[src/rtl/ps2_key_decoder_if.sv]
// Byte handshake between the PS/2 receiver FIFO and the scan-code decoder.
// The receiver (master) presents the FIFO head and status; the decoder
// (slave) pops bytes with the active-low nextdata_n strobe.
interface ps2_key_decoder_if;
  logic [7:0] ps2_data;
  logic       ps2_ready;
  logic       ps2_overflow;
  logic       ps2_nextdata_n;

  modport master (
    output ps2_data,
    output ps2_ready,
    output ps2_overflow,
    input  ps2_nextdata_n
  );

  modport slave (
    input  ps2_data,
    input  ps2_ready,
    input  ps2_overflow,
    output ps2_nextdata_n
  );
endinterface

[src/rtl/ps2_key_decoder.sv]
// Set-2 scan-code decoder: pops bytes from the PS/2 receiver FIFO, folds the
// E0 (extended) and F0 (break) prefixes into key events, flags typematic
// repeats of the held key, counts new presses and maps codes to ASCII.
module ps2_key_decoder (
  input  logic                     clock,
  input  logic                     reset,
  ps2_key_decoder_if.slave         rx,
  output logic                     key_valid,
  output logic [7:0]               key_code,
  output logic                     key_ext,
  output logic                     key_release,
  output logic                     key_repeat,
  output logic                     key_held,
  output logic [7:0]               key_ascii,
  output logic [7:0]               press_count,
  output logic                     err
);

  typedef enum logic [1:0] {
    ST_IDLE   = 2'd0,
    ST_POP    = 2'd1,
    ST_SETTLE = 2'd2
  } state_t;

  localparam logic [7:0] CODE_EXT   = 8'hE0;
  localparam logic [7:0] CODE_BREAK = 8'hF0;
  localparam logic [7:0] CODE_PAUSE = 8'hE1;

  state_t     state_q,       state_d;
  logic [7:0] byte_q,        byte_d;
  logic       ext_pend_q,    ext_pend_d;
  logic       brk_pend_q,    brk_pend_d;
  logic       key_valid_q,   key_valid_d;
  logic [7:0] key_code_q,    key_code_d;
  logic       key_ext_q,     key_ext_d;
  logic       key_release_q, key_release_d;
  logic       key_repeat_q,  key_repeat_d;
  logic       key_held_q,    key_held_d;
  logic [7:0] held_code_q,   held_code_d;
  logic       held_ext_q,    held_ext_d;
  logic [7:0] press_count_q, press_count_d;
  logic       err_q,         err_d;
  logic       same_as_held;

  // Set-2 make code to ASCII; unmapped codes give 0x00.
  function automatic logic [7:0] scan_to_ascii(input logic [7:0] code);
    case (code)
      8'h1C: return 8'h41; 8'h32: return 8'h42; 8'h21: return 8'h43;
      8'h23: return 8'h44; 8'h24: return 8'h45; 8'h2B: return 8'h46;
      8'h34: return 8'h47; 8'h33: return 8'h48; 8'h43: return 8'h49;
      8'h3B: return 8'h4A; 8'h42: return 8'h4B; 8'h4B: return 8'h4C;
      8'h3A: return 8'h4D; 8'h31: return 8'h4E; 8'h44: return 8'h4F;
      8'h4D: return 8'h50; 8'h15: return 8'h51; 8'h2D: return 8'h52;
      8'h1B: return 8'h53; 8'h2C: return 8'h54; 8'h3C: return 8'h55;
      8'h2A: return 8'h56; 8'h1D: return 8'h57; 8'h22: return 8'h58;
      8'h35: return 8'h59; 8'h1A: return 8'h5A;
      8'h45: return 8'h30; 8'h16: return 8'h31; 8'h1E: return 8'h32;
      8'h26: return 8'h33; 8'h25: return 8'h34; 8'h2E: return 8'h35;
      8'h36: return 8'h36; 8'h3D: return 8'h37; 8'h3E: return 8'h38;
      8'h46: return 8'h39;
      8'h29: return 8'h20;
      8'h5A: return 8'h0D;
      default: return 8'h00;
    endcase
  endfunction

  assign same_as_held = key_held_q && (held_code_q == byte_q) && (held_ext_q == ext_pend_q);

  // Next-state: pop handshake sequencing, prefix folding and held-key tracking.
  always_comb begin
    // NOTE: every _d starts from its _q (or a pulse default) so no path leaves it unassigned and infers a latch.
    state_d       = state_q;
    byte_d        = byte_q;
    ext_pend_d    = ext_pend_q;
    brk_pend_d    = brk_pend_q;
    key_valid_d   = 1'b0;
    key_code_d    = key_code_q;
    key_ext_d     = key_ext_q;
    key_release_d = key_release_q;
    key_repeat_d  = key_repeat_q;
    key_held_d    = key_held_q;
    held_code_d   = held_code_q;
    held_ext_d    = held_ext_q;
    press_count_d = press_count_q;
    err_d         = err_q | rx.ps2_overflow;

    case (state_q)
      ST_IDLE: begin
        if (rx.ps2_ready) begin
          byte_d  = rx.ps2_data;
          state_d = ST_POP;
        end
      end

      ST_POP: begin
        state_d = ST_SETTLE;
        if (byte_q == CODE_EXT) begin
          ext_pend_d = 1'b1;
        end else if (byte_q == CODE_BREAK) begin
          brk_pend_d = 1'b1;
        end else if (byte_q == CODE_PAUSE) begin
          ext_pend_d = 1'b0;
          brk_pend_d = 1'b0;
        end else begin
          key_valid_d   = 1'b1;
          key_code_d    = byte_q;
          key_ext_d     = ext_pend_q;
          key_release_d = brk_pend_q;
          ext_pend_d    = 1'b0;
          brk_pend_d    = 1'b0;
          if (brk_pend_q) begin
            key_repeat_d = 1'b0;
            if (same_as_held) key_held_d = 1'b0;
          end else if (same_as_held) begin
            key_repeat_d = 1'b1;
          end else begin
            key_repeat_d  = 1'b0;
            key_held_d    = 1'b1;
            held_code_d   = byte_q;
            held_ext_d    = ext_pend_q;
            press_count_d = press_count_q + 8'd1;
          end
        end
      end

      ST_SETTLE: state_d = ST_IDLE;

      default: state_d = ST_IDLE;
    endcase
  end

  // State and output registers; reset drops any half-received prefix.
  always_ff @(posedge clock or posedge reset) begin
    if (reset) begin
      state_q       <= ST_IDLE;
      byte_q        <= 8'h00;
      ext_pend_q    <= 1'b0;
      brk_pend_q    <= 1'b0;
      key_valid_q   <= 1'b0;
      key_code_q    <= 8'h00;
      key_ext_q     <= 1'b0;
      key_release_q <= 1'b0;
      key_repeat_q  <= 1'b0;
      key_held_q    <= 1'b0;
      held_code_q   <= 8'h00;
      held_ext_q    <= 1'b0;
      press_count_q <= 8'h00;
      err_q         <= 1'b0;
    end else begin
      // NOTE: non-blocking updates so every flop samples the pre-edge values computed above.
      state_q       <= state_d;
      byte_q        <= byte_d;
      ext_pend_q    <= ext_pend_d;
      brk_pend_q    <= brk_pend_d;
      key_valid_q   <= key_valid_d;
      key_code_q    <= key_code_d;
      key_ext_q     <= key_ext_d;
      key_release_q <= key_release_d;
      key_repeat_q  <= key_repeat_d;
      key_held_q    <= key_held_d;
      held_code_q   <= held_code_d;
      held_ext_q    <= held_ext_d;
      press_count_q <= press_count_d;
      err_q         <= err_d;
    end
  end

  // Pop strobe is decoded straight from the state so reset releases it at once.
  assign rx.ps2_nextdata_n = (state_q != ST_POP);

  assign key_valid   = key_valid_q;
  assign key_code    = key_code_q;
  assign key_ext     = key_ext_q;
  assign key_release = key_release_q;
  assign key_repeat  = key_repeat_q;
  assign key_held    = key_held_q;
  assign press_count = press_count_q;
  assign err         = err_q;
  assign key_ascii   = key_ext_q ? 8'h00 : scan_to_ascii(key_code_q);

endmodule

[src/flat_wrapper.sv]
// flat-port wrapper written by rule: the top's interface ports become plain ports
module ps2_key_decoder_flat 
  (clock, reset, key_valid, key_code, key_ext, key_release, key_repeat, key_held, key_ascii, press_count, err, rx_ps2_data, rx_ps2_ready, rx_ps2_overflow, rx_ps2_nextdata_n);
  ps2_key_decoder_if rx_i ();
  input  logic clock;
  input  logic reset;
  output logic key_valid;
  output logic [7:0] key_code;
  output logic key_ext;
  output logic key_release;
  output logic key_repeat;
  output logic key_held;
  output logic [7:0] key_ascii;
  output logic [7:0] press_count;
  output logic err;
  input wire logic [$bits(rx_i.ps2_data)-1:0] rx_ps2_data;
  input wire logic [$bits(rx_i.ps2_ready)-1:0] rx_ps2_ready;
  input wire logic [$bits(rx_i.ps2_overflow)-1:0] rx_ps2_overflow;
  output wire logic [$bits(rx_i.ps2_nextdata_n)-1:0] rx_ps2_nextdata_n;
  assign rx_i.ps2_data = rx_ps2_data;
  assign rx_i.ps2_ready = rx_ps2_ready;
  assign rx_i.ps2_overflow = rx_ps2_overflow;
  assign rx_ps2_nextdata_n = rx_i.ps2_nextdata_n;
  ps2_key_decoder u_core (.clock(clock), .reset(reset), .rx(rx_i), .key_valid(key_valid), .key_code(key_code), .key_ext(key_ext), .key_release(key_release), .key_repeat(key_repeat), .key_held(key_held), .key_ascii(key_ascii), .press_count(press_count), .err(err));
endmodule
[config.mk]
export PLATFORM = asap7
export DESIGN_NAME = ps2_key_decoder_flat
export DESIGN_NICKNAME = d
export VERILOG_FILES = /design/src/rtl/ps2_key_decoder_if.sv /design/src/rtl/ps2_key_decoder.sv /design/src/flat_wrapper.sv
export SDC_FILE = /design/constraint.sdc
export NUM_CORES = 1
export LEC_CHECK = 0
export BUFFER_PORTS_ARGS = -buffer_cell BUFx2_ASAP7_75t_R
export CELL_PAD_IN_SITES_DETAIL_PLACEMENT = 0
export CELL_PAD_IN_SITES_GLOBAL_PLACEMENT = 1
export CORE_MARGIN = 1
export CORE_UTILIZATION = 43
export CORNER = WC
export CTS_BUF_LIST = BUFx8_ASAP7_75t_R
export CTS_CLUSTER_SIZE = 30
export DETAILED_ROUTE_END_ITERATION = 6
export GPL_ROUTABILITY_DRIVEN = 0
export PLACE_DENSITY_LB_ADDON = 0.1
export SYNTH_ARGS = -nofsm -noshare
export SYNTH_HDL_FRONTEND = slang
export SYNTH_SLANG_ARGS = --single-unit
[constraint.sdc]
# times in ps, capacitances in fF
create_clock -name clock -period 455 [get_ports clock]
set_input_delay 91 -clock clock [delete_from_list [all_inputs] [get_ports clock]]
set_output_delay 91 -clock clock [all_outputs]
set_load 2 [all_outputs]
Yosys cells after proc, flatten, opt, wreduce, memory -nomap -nowiden
Memories as Yosys holds them, arrays and structs flattened.
Cells that the tools add are included.
{"block": "totals", "output_inout_bits": 31, "inputBits": 12, "regBits": 43, "wordCells": 58, "rom_bits": 896, "mem_count": 1}
{"memory": "(no name shown)", "depth": 128, "word_bits": 7, "rd": 1, "rd_clocked_by_memory_dff": 0, "wr": 0, "line_no": "ps2_key_decoder.sv:47", "source": "case (code)"}
{"block": "op_classes", "bitwise": 6, "n_mux": 16, "eq_ne": 11, "n_addsub": 1, "n_reduce_logical": 9}
{"cell": "$eq A8 B8 Y1 const B", "n": 3}
{"cell": "$mux W8", "n": 2}
{"cell": "$mux W1", "n": 12}
{"cell": "$reduce_and A6 Y1", "n": 2}
{"cell": "$add A8 B1 Y8 const B", "n": 1}
{"cell": "$eq A8 B8 Y1", "n": 1}
{"cell": "$ne A2 B1 Y1 const B", "n": 3}
{"cell": "$reduce_and A2 Y1", "n": 3}
{"cell": "$not A1 Y1", "n": 5}
{"cell": "$ne A2 B2 Y1 const B", "n": 2}
{"cell": "$pmux W2 S2", "n": 1}
{"cell": "$reduce_and A4 Y1", "n": 1}
{"cell": "$eq A2 B1 Y1 const B", "n": 1}
{"cell": "$logic_and A1 B1 Y1", "n": 2}
{"cell": "$logic_not A2 Y1", "n": 1}
{"cell": "$mux W2", "n": 1}
{"cell": "$eq A1 B1 Y1", "n": 1}
{"cell": "$or A1 B1 Y1", "n": 1}

Longest topological paths before layout
Gate-level depths: netlist of the first run.
{"block": "logic_depth", "ltp_word": 5, "ltp_mapped": 8, "depth_no_buf": 7}

Worst setup path before layout of the first run
No wires, ideal clock.
{"block": "synth_path", "path_kind": "flip-flop to output port", "from": "reg u_core.key_code_q[4], in the netlist u_core.key_code[4]", "to": "out key_ascii[5]", "required_ps": 364.0, "path_stages_with_launch": 8, "t_arrival_ps": 401.0, "setup_slack_ps": -37.0, "path_cell_list": "DFFASRHQNx1 -> BUFx2 -> NAND2x1 -> NOR2x1 -> OA211x2 -> AO221x1 -> OA211x2 -> BUFx2"}
{"block": "synth_between", "elab_chain_cells": 3}
{"item": "from (decl)", "line_no": "ps2_key_decoder.sv:34", "source": "logic [7:0] key_code_q, key_code_d;"}
{"item": "from (signal assigned)", "line_no": "ps2_key_decoder.sv:156", "source": "key_code_q <= key_code_d;"}
{"item": "$mem_v2 Z128 W7"}
{"item": "$mux W8", "line_no": "ps2_key_decoder.sv:47"}
{"item": "$mux W8", "line_no": "ps2_key_decoder.sv:179", "source": "assign key_ascii = key_ext_q ? 8'h00 : scan_to_ascii(key_code_q);"}
{"item": "to (decl)", "line_no": "flat_wrapper.sv:13", "source": "output logic [7:0] key_ascii;"}
Every way passes these cells.

Final worst setup path of the first run
Same ends and word-level chain as after synthesis.

==> summary.md, run 1 <==
| Metric | Value |
|---|---|
| Antenna Nets Post-Route | 0 |
| Fin nets | between 400 and 500 |
| Final Hold Vio Count | 0 |
| Avg WL per Cell | around 1.8 um |
| Clk buf depth | 2 |
| Crit path max fanout | 6 |
| DIE HEIGHT | around 12 um |
| Pwr Total | roughly 520 uW |
| Overall die area | approximately 140 um2 |
| IR drop worst, VDD | about 2.7 mV |
| Pwr Density | about 9700 nW/um2 |
| Post-Syn Area | between 40 and 50 um2 |
| RSZ-0062 raised after global routing | true |
| Share of cells above drive strength 1 | a little under half |
| Worst-Skew Late Latency | slightly below 70 ps |
| R2R cell count | 6 |
| I/O Pins | 43 |
| Area of the multi-input gates | 22.2 um2 |
| Post-synth top area cell | DFFASRHQNx1 |
| Most common cell after layout, fill and taps aside | BUFx2 |
| Max-slew violations | 0 |
| Crit Reg-Reg Startpoint | u_core.byte_q[4] |
| WL M2 | about 350 um |
| IO Port Bufs | 41 |
| Startpoint Class | flip-flop |
| Fin cells | 500 |
| Ant diodes | 0 |
| Most frequent cells in the layout | BUFx2 (70), DFFASRHQNx1 (43), TIEHIx1 (43) |
| Slew @ Worst Pin | approximately 180 ps |
| Sequential cell area | about 16 um2 |
| Peak Freq | about 1800 MHz |
| Critical Path RT | ~360 ps |
| Hold Crit Class | in -> reg |
| Area delta synth->final | 24.2% |
| Layout fillers | ~580 |
| Final wirelength | 897 um |
| Critical setup path kind | reg -> out |
| Vias in the first global route | roughly 3000 |
| Final WS setup | -99.7 ps |
| Core area | 96.6 um2 |
| Finish-stage setup viols | 7 |
| WL M3 | 464 um |
| Total GRT Usage | between 7 and 8% |
| Die Width | around 12 um |
| Critical path data arrival time | between 400 and 500 ps |
| Wire length on M4 | roughly 60 um |
| Worst-case clock skew | between 4 and 5 ps |
| Initial drt markers | between 80 and 90 |
| Syn Area/Cell | 0.136 um2 |
| Clock Tree Root | BUFx8 |
| Asr flop ratio synth | between 90% and 100% |
| Top cell type's share of synthesized area | between 30% and 40% |
| Cells after Synth | 315 |
| Reg2reg end | u_core.held_code_q[1] |
| First-pass GRT wire length | 1460 um |
| Minimum clock period | 555 ps |
| Global route overflow | 0 |
| Initial Util | ~44% |
| CTS Buf Count | 5 |
| Hold Path Sink | u_core.err |
| Drt via density | approximately 6.6 |
| CTS tree | built |
| Most used DFF post-synth | DFFASRHQNx1 |
| Via count | roughly 3300 |
| CTS sink cnt | 43 |
| Slew HR | ~45% |
| R2r setup slk | between 20 and 30 ps |
| Worst hold stages | 2 |
| Setup crit end kind | output port |
| Leakage power | 577 nW |
| Maxcap violations | 0 |
| H-tree lvl count | 2 |
| Status | finished with violations |
| Post-synthesis sequential area ratio | 38.1% |
| Fin crit share | 122% |
| Synth top area cells | DFFASRHQNx1 (38%), OA21x2 (6.4%), OA211x2 (4.6%) |
| Largest net degree at the start of global routing | 27 |
| Hold_buf cts | 0 |
| Flops & latches, synth | 43 |
| Dpl cells | a little under 500 |
| Failing checks | negative setup slack |
| Synth unique cells | 43 |
| Synthesis Warnings | 1 |
| DRC Markers | 0 |
| DRT Pass-1 Iters | 4 |
| DP HPWL | ~710 um |
| Hold path startpoint | rx_ps2_overflow |
| Clk slew on worst S/H paths | ~27 ps |
| Num rows | 36 |
| Hold WS | 52.8 ps |
==> worst max path at each step <==
stage	startpoint	endpoint	slack, ps
2_1_floorplan	u_core.key_code[3]	key_ascii[5]	-14
3_3_place_gp	u_core.key_code[4]	key_ascii[5]	-27
5_1_grt	u_core.key_code[3]	key_ascii[5]	-113
4_1_cts	u_core.key_code[4]	key_ascii[5]	-105
6_report	u_core.key_code[4]	key_ascii[5]	-100
3_5_place_dp	u_core.key_code[4]	key_ascii[5]	-32
==> metrics by stage <==
stage                     setup TNS [ps]  utilization, %  cell area (um2)  setup WS (ps)
final                               -637            55.0             53.1          -99.7
after global routing                -711            55.0             53.1           -113
after CTS                           -648            54.7             52.8           -105
after detailed placement            -154            52.9             51.0          -31.8
after global placement              -139            52.9             51.0          -27.5
after floorplan                    -30.3               -             45.0          -13.6
==> per-layer routing <==
layer	GRT usage [%]	vias up	part of all wire [%]
M6	0	0	0
M3	15.9	159	52
M5	1.64	0	2.2
M7	0	-	0
M2	17.1	1833	39
M1	-	1266	-
M4	2.02	26	6.7
==> final cells by class <==
cell class | instances | share of cell area, %
inverters | 39 | 3.54
repair buffers | 91 | 13.8
tie cells | 44 | 3.62
clock buffers | 5 | 1.65
clock inverters | 3 | 0.906
well taps | 72 | 3.95
flip-flops and latches | 43 | 30.7
multi-input cells | 203 | 41.9
==> cells in the mapped netlist (6+ instances only) <==
library cell	number
AND2x2	21
OR2x2	10
OA211x2	17
AOI22x1	9
BUFx2	22
DFFASRHQNx1	43
NAND2x1	19
AND3x1	17
AO221x1	6
AO21x1	16
AO32x1	8
INVx1	34
OA21x2	27
==> power breakdown <==
part	switching [mW]	internal, mW
registers	0.0280	0.125
clock network	0.0331	0.0323
logic	0.142	0.156
==> sequential cells by signal (all words and copies together), names as in the netlist <==
name and count:
u_core.byte_q 8, u_core.held_code_q 8, u_core.key_code 8, u_core.press_count 8
u_core.state_q 2, u_core.brk_pend_q 1, u_core.err 1, u_core.ext_pend_q 1
u_core.held_ext_q 1, u_core.key_ext 1, u_core.key_held 1, u_core.key_release 1
u_core.key_repeat 1, u_core.key_valid 1
==> critical path, cell delays in order (launching register included) <==
cell and delay (ps):
DFFASRHQNx1 118, BUFx6f 49, NAND2x2 19, NOR2x1 19
OA211x2 58, AO221x1 46, OA211x2 55, BUFx6f 29
==> what timing repair did <==
item	in CTS	in global routing
pin swaps	2	4
resized for setup	9	6
endpoints found under the setup margin	7	7
setup buffers	3	2
==> kinds of logic (layout without fill, tap and decap cells) <==
kind of cell | count (synthesis) | after routing | share of synthesized area (%)
AOI/OAI and AO/OA | 98 | 98 | 26.6
xor gates and xnor gates | 13 | 13 | 5.04
adders and majority gates | 1 | 1 | 0.307
buffers and inverters | 67 | 138 | 9.98
DFF | 43 | 43 | 38.1
other | 2 | 44 | 0.204
and+or+nand+nor | 91 | 91 | 19.7
Power figures use the tool's default switching activity.
==> inputs of run 2 (changes only) <==
- CORE_MARGIN: 1 -> 1.5
- clock period: 455 -> 510 ps (I/O delays scaled with it)
==> run 2 against run 1 <==
Utilization down 0.54 points. The run still ends with negative setup slack unresolved. Clock power decreased by 11%. Clock skew rose by 0.38 ps. Design area fell by 0.99%. Highest routed layer unchanged. Sequential share of layout area rose by 0.31 points. Die area rose by 17%. Flip-flop and latch count is the same.
==> summary.md, run 2 (synthesis results as in run 1) <==
| Metric | Value |
|---|---|
| Initial drt markers | 83 (-6.7%) |
| Worst-Skew Late Latency | 70 ps (about the same) |
| Minimum clock period | around 560 ps |
| Global route overflow | 0 (unchanged) |
| Drt via density | 6.64 (+1.1%) |
| Maxcap violations | 0 (unchanged) |
| Setup crit end kind | output port |
| First-pass GRT wire length | 1420 um (-2.7%) |
| DP HPWL | 697 um (-2.2%) |
| Critical Path RT | 408 ps (+44 ps) |
| Final wirelength | 903 um (+0.67%) |
| Largest net degree at the start of global routing | 29 (+7.4%) |
| Most frequent cells in the layout | BUFx2 (53), DFFASRHQNx1 (43), TIEHIx1 (43) |
| Clock Tree Root | BUFx8 |
| Clk slew on worst S/H paths | 27 ps (about the same) |
| WL M2 | 359 um (+2.0%) |
| Critical path data arrival time | 462 ps (about the same) |
| Final WS setup | -54.3 ps (+45.5 ps) |
| DRC Markers | 0 (unchanged) |
| Pwr Total | 460 uW (-11%) |
| R2r setup slk | 54 ps (+27 ps) |
| Critical setup path kind | reg -> out |
| Leakage power | 580 nW (+0.41%) |
| Ant diodes | 0 (unchanged) |
| DIE HEIGHT | 13.0 um (+8.4%) |
| Avg WL per Cell | 1.85 um (+3.4%) |
| Die Width | 13.0 um (+8.4%) |
| Crit Reg-Reg Startpoint | u_core.byte_q[3] |
| Overall die area | 168 um2 (+17%) |
| Max-slew violations | 0 (unchanged) |
| Initial Util | 44.3% (unchanged) |
| Wire length on M4 | 63 um (+5.0%) |
| Slew HR | 41.4% (-3.8 points) |
| H-tree lvl count | 2 (unchanged) |
| Via count | 3234 (-1.5%) |
| Status | finished with violations |
| Final Hold Vio Count | 0 (unchanged) |
| R2R cell count | 6 (unchanged) |
| Final setup TNS | -307 ps (+330 ps) |
| Hold WS | 64.0 ps (+11.2 ps) |
| Layout fillers | 552 (-4.2%) |
| DRT Pass-1 Iters | 4 (unchanged) |
| IR drop worst, VDD | 2.59 mV (-2.8%) |
| Area delta synth->final | 22.9% |
| Fin nets | 426 (-3.0%) |
| Core area | 96.6 um2 (unchanged) |
| Hold Path Sink | u_core.err |
| Slew @ Worst Pin | 188 ps (+12.2 ps) |
| Hold Crit Class | in -> reg |
| Worst-case clock skew | 4.45 ps (+0.380 ps) |
| Num rows | 36 (unchanged) |
| IO Port Bufs | 41 (unchanged) |
| Worst hold stages | 2 (unchanged) |
| Vias in the first global route | 2823 (-5.9%) |
| Finish-stage setup viols | 7 (unchanged) |
| Share of cells above drive strength 1 | 46.0% (-1.4 points) |
| WL M3 | 460 um (-0.86%) |
| Clk buf depth | 2 (unchanged) |
| Pwr Density | 8740 nW/um2 (-10%) |
| Total GRT Usage | 6.50% (-1.1 points) |
| Fin crit share | 111% |
| CTS Buf Count | 5 (unchanged) |
| Antenna Nets Post-Route | 0 (unchanged) |
| Failing checks | negative setup slack |
| Reg2reg end | u_core.key_code[3] |
| Hold_buf cts | 0 (unchanged) |
| RSZ-0062 raised after global routing | true |
| CTS tree | built |
| Most common cell after layout, fill and taps aside | BUFx2 |
| I/O Pins | 43 (unchanged) |
| CTS sink cnt | 43 (unchanged) |
| Hold path startpoint | rx_ps2_overflow |
| Peak Freq | between 1500 and 2000 MHz |
| Startpoint Class | flip-flop |
| Sequential cell area | 16.3 um2 (unchanged) |
| Crit path max fanout | 6 (unchanged) |
| Area of the multi-input gates | 22.4 um2 (+0.79%) |
run 2: cell count changes in the layout (fill, tap and decap cells not counted), sizes merged:
cell and delta:
BUF -13
run 2: worst max-delay path, cell delays in order, from the launching register on:
cell         delay (ps)
DFFASRHQNx1         121
NOR2x1               46
BUFx3                39
AO21x1               30
AO221x1              42
AO21x1               31
OA211x2              55
BUFx6f               29
run 2: layout make-up:
cell class / count / area share [%]
clock buffer: 5 / 1.66
clock inverter: 3 / 0.942
inverter: 39 / 3.58
multi-input combinational: 203 / 42.6
sequential: 43 / 31.0
tap: 72 / 3.99
tie: 44 / 3.66
timing repair buffer: 78 / 12.6
run 2: stage by stage:
stage	utilization [%]	std cells	worst slack, ps	instance area [um2]
after global placement	50.8	466	8.05	49.1
after floorplan	-	357	6.98	44.6
final	54.5	487	-54.3	52.6
after CTS	53.5	480	-54.9	51.6
after detailed placement	50.8	466	4.18	49.1
after global routing	54.5	487	-63.4	52.6
run 2: worst max-delay path by stage:
stage                        from            to  cells past startpoint
6_report       u_core.key_code[3]  key_ascii[3]                      7
5_1_grt        u_core.key_code[3]  key_ascii[5]                      6
4_1_cts        u_core.key_code[3]  key_ascii[5]                      6
3_5_place_dp   u_core.key_code[4]  key_ascii[5]                      6
3_3_place_gp   u_core.key_code[4]  key_ascii[5]                      6
2_1_floorplan  u_core.key_code[4]  key_ascii[5]                      7
run 2: what timing repair did:
action / 4_1_cts / 5_1_grt
resized for setup: 21 / 15
endpoints found under the setup margin: 7 / 7
pin swaps: 9 / 4
cloned: 0 / 1
setup buffers: 6 / 6
hold endpoints to repair: 0 / 0
run 2: layer usage:
metal,GRT usage [%],share of wire (%),up-vias
M1,-,-,1238
M2,15.2,40,1788
M3,13.5,51,176
M4,1.55,7.0,32
M5,1.37,2.2,0
M6,0,0,0
M7,0,0,-
run 2: where the power goes:
| part | switching [mW] | internal (mW) | leakage [nW] |
|---|---|---|---|
| sequential | 0.0279 | 0.111 | 109 |
| combinational | 0.124 | 0.138 | 449 |
| clock | 0.0292 | 0.0290 | 21.0 |
==> inputs of run 3 (changes only) <==
- SETUP_SLACK_MARGIN: unset -> 50.0
==> run 3 against run 2 <==
The flow still finishes with violations (negative setup slack). Register-to-register slack gained 12 ps. Final cell count is 0.41% lower. Utilization shrank 0.45 points. Largest cell class unchanged. Critical path type unchanged. Clock-buffer cell count rose by 1. Maximum frequency down 0.17%.
==> summary.md, run 3 (synthesis results as in run 1) <==
| Metric | Value |
|---|---|
| DIE HEIGHT | 13.0 um (unchanged) |
| Fin nets | 424 (-0.47%) |
| Overall die area | 168 um2 (unchanged) |
| Gate power share | 56.0% (-1.0 points) |
| Clk pwr share | 13.3% (+0.6 points) |
| Via count | 3294 (+1.9%) |
| DP HPWL | 703 um (+0.88%) |
| Area delta synth->final | 21.9% |
| CTS tree | built |
| Max-slew violations | 0 (unchanged) |
| Ant diodes | 0 (unchanged) |
| Drt via density | 6.79 (+2.3%) |
| Hold WS | 62.9 ps (-1.08 ps) |
| Num rows | 36 (unchanged) |
| Global route overflow | 0 (unchanged) |
| R2r setup slk | 65 ps (+12 ps) |
| Peak Freq | 1770 MHz (-0.17%) |
| Initial drt markers | 96 (+16%) |
| Slew @ Worst Pin | 171 ps (-16.8 ps) |
| Pre-CTS WS | 9.32 ps (+5.14 ps) |
| Clk buf depth | 2 (unchanged) |
| CTS Buf Count | 5 (unchanged) |
| IR drop worst, VDD | 2.37 mV (-8.6%) |
| R2R cell count | 6 (unchanged) |
| Post-route cell area | 52.2 um2 (-0.83%) |
| Share of cells above drive strength 1 | 45.5% (-0.50 points) |
| Most common cell after layout, fill and taps aside | BUFx2 |
| Avg WL per Cell | 1.85 um (-0.37%) |
| Critical Path RT | 408 ps (about the same) |
| Clk slew on worst S/H paths | 26 ps (about the same) |
| Pwr Density | 8690 nW/um2 (-0.52%) |
| Initial Util | 44.3% (unchanged) |
| Finish-stage setup viols | 7 (unchanged) |
| Total GRT Usage | 6.53% (+0.030 points) |
| Worst-Skew Late Latency | 69 ps (about the same) |
| Fin util | 54.0% (-0.45 points) |
| Critical path data arrival time | 463 ps (about the same) |
| Sequential share of power | 30.7% (+0.4 points) |
| Leakage power | 565 nW (-2.6%) |
| Core area | 96.6 um2 (unchanged) |
| Hold Crit Class | in -> async |
| Largest net degree at the start of global routing | 24 (-17%) |
| Minimum clock period | 565 ps (+0.937 ps) |
| Clock Tree Root | BUFx8 |
| Maxcap violations | 0 (unchanged) |
| Critical setup path kind | reg -> out |
| RSZ-0062 raised after global routing | true |
| Status | finished with violations |
| Reg2reg end | u_core.key_ext |
| Failing checks | negative setup slack |
| Final WS setup | -55.2 ps (-0.937 ps) |
| DP Area | 49.5 um2 (+0.83%) |
| CTS sink cnt | 43 (unchanged) |
| Final setup TNS | -353 ps (-45.9 ps) |
| Crit path max fanout | 4 (-2) |
| Startpoint Class | flip-flop |
| IO Port Bufs | 41 (unchanged) |
| I/O Pins | 43 (unchanged) |
| First-pass GRT wire length | 1440 um (+1.4%) |
| Vias in the first global route | 2886 (+2.2%) |
| Fin crit share | 111% (+0.18 points) |
| Crit Reg-Reg Startpoint | u_core.byte_q[4] |
| Worst-case clock skew | 4.64 ps (+0.195 ps) |
| Sw Ratio | 39.0% (-0.35 points) |
| Antenna Nets Post-Route | 0 (unchanged) |
| DRT Pass-1 Iters | 3 (-1) |
| Int Power | 276 uW (-0.77%) |
| Die Width | 13.0 um (unchanged) |
| Final Hold Vio Count | 0 (unchanged) |
| Most frequent cells in the layout | BUFx2 (56), DFFASRHQNx1 (43), TIEHIx1 (43) |
| H-tree lvl count | 2 (unchanged) |
| DRC Markers | 0 (unchanged) |
| Switching Power | 177 uW (-2.2%) |
| Final wirelength | 896 um (-0.78%) |
| Slew HR | 46.6% (+5.3 points) |
| Setup crit end kind | output port |
==> run 3: what timing repair did <==
action	4_1_cts	5_1_grt
endpoints found under the hold margin	0	0
gates resized for setup	13	3
setup buffers	6	4
pin swaps	5	4
gates cloned	0	0
hold buffers	0	0
setup endpoints to repair	7	14
==> run 3: area by class of cell <==
class | instances | area, um2
tie cells | 44 | 1.92
multi-input cells | 203 | 22.3
flip-flops and latches | 43 | 16.3
clock buffers | 6 | 1.05
fillers | 565 | 44.4
well taps | 72 | 2.10
repair buffers | 76 | 6.24
inverters | 39 | 1.87
clock inverters | 2 | 0.379
==> run 3: worst max-delay path, stage by stage (launching register included) <==
cell and delay (ps):
DFFASRHQNx1 116, BUFx6f 45, BUFx3 32, AO21x1 31
OA211x2 47, AO221x1 43, OA211x2 51, BUFx6f 29
==> run 3: stage by stage <==
stage          instances  power, mW
3_5_place_dp         467      0.383
6_report             485      0.453
2_1_floorplan        357      0.342
5_1_grt              485      0.472
3_3_place_gp         467      0.384
4_1_cts              481      0.451
==> run 3: how the worst max path moves through the flow <==
stage                                  start      endpoint  slack [ps]  cells past startpoint
after global placement    u_core.key_code[4]  key_ascii[5]          12                      7
final                     u_core.key_code[4]  key_ascii[2]         -55                      7
after detailed placement  u_core.key_code[4]  key_ascii[5]           9                      7
after global routing      u_core.key_code[4]  key_ascii[2]         -65                      7
after CTS                 u_core.key_code[4]  key_ascii[2]         -55                      7
after floorplan           u_core.key_code[3]  key_ascii[5]          30                      6
==> run 3: power by group through the flow <==
stage | clock [mW] | combinational (mW) | sequential, mW
global route | 0.0642 | 0.267 | 0.141
detailed placement | 0 | 0.242 | 0.141
global placement | 0 | 0.243 | 0.141
finish | 0.0604 | 0.254 | 0.139
CTS | 0.0616 | 0.250 | 0.139
floorplan | 0 | 0.206 | 0.136
==> run 3: layer usage <==
layer | track usage (%) | vias up | routed length (um)
M2 | 15.2 | 1840 | 346
M6 | 0 | 0 | 0
M7 | 0 | - | 0
M4 | 1.52 | 31 | 65
M3 | 13.7 | 187 | 463
M5 | 1.22 | 2 | 20
M1 | - | 1234 | -
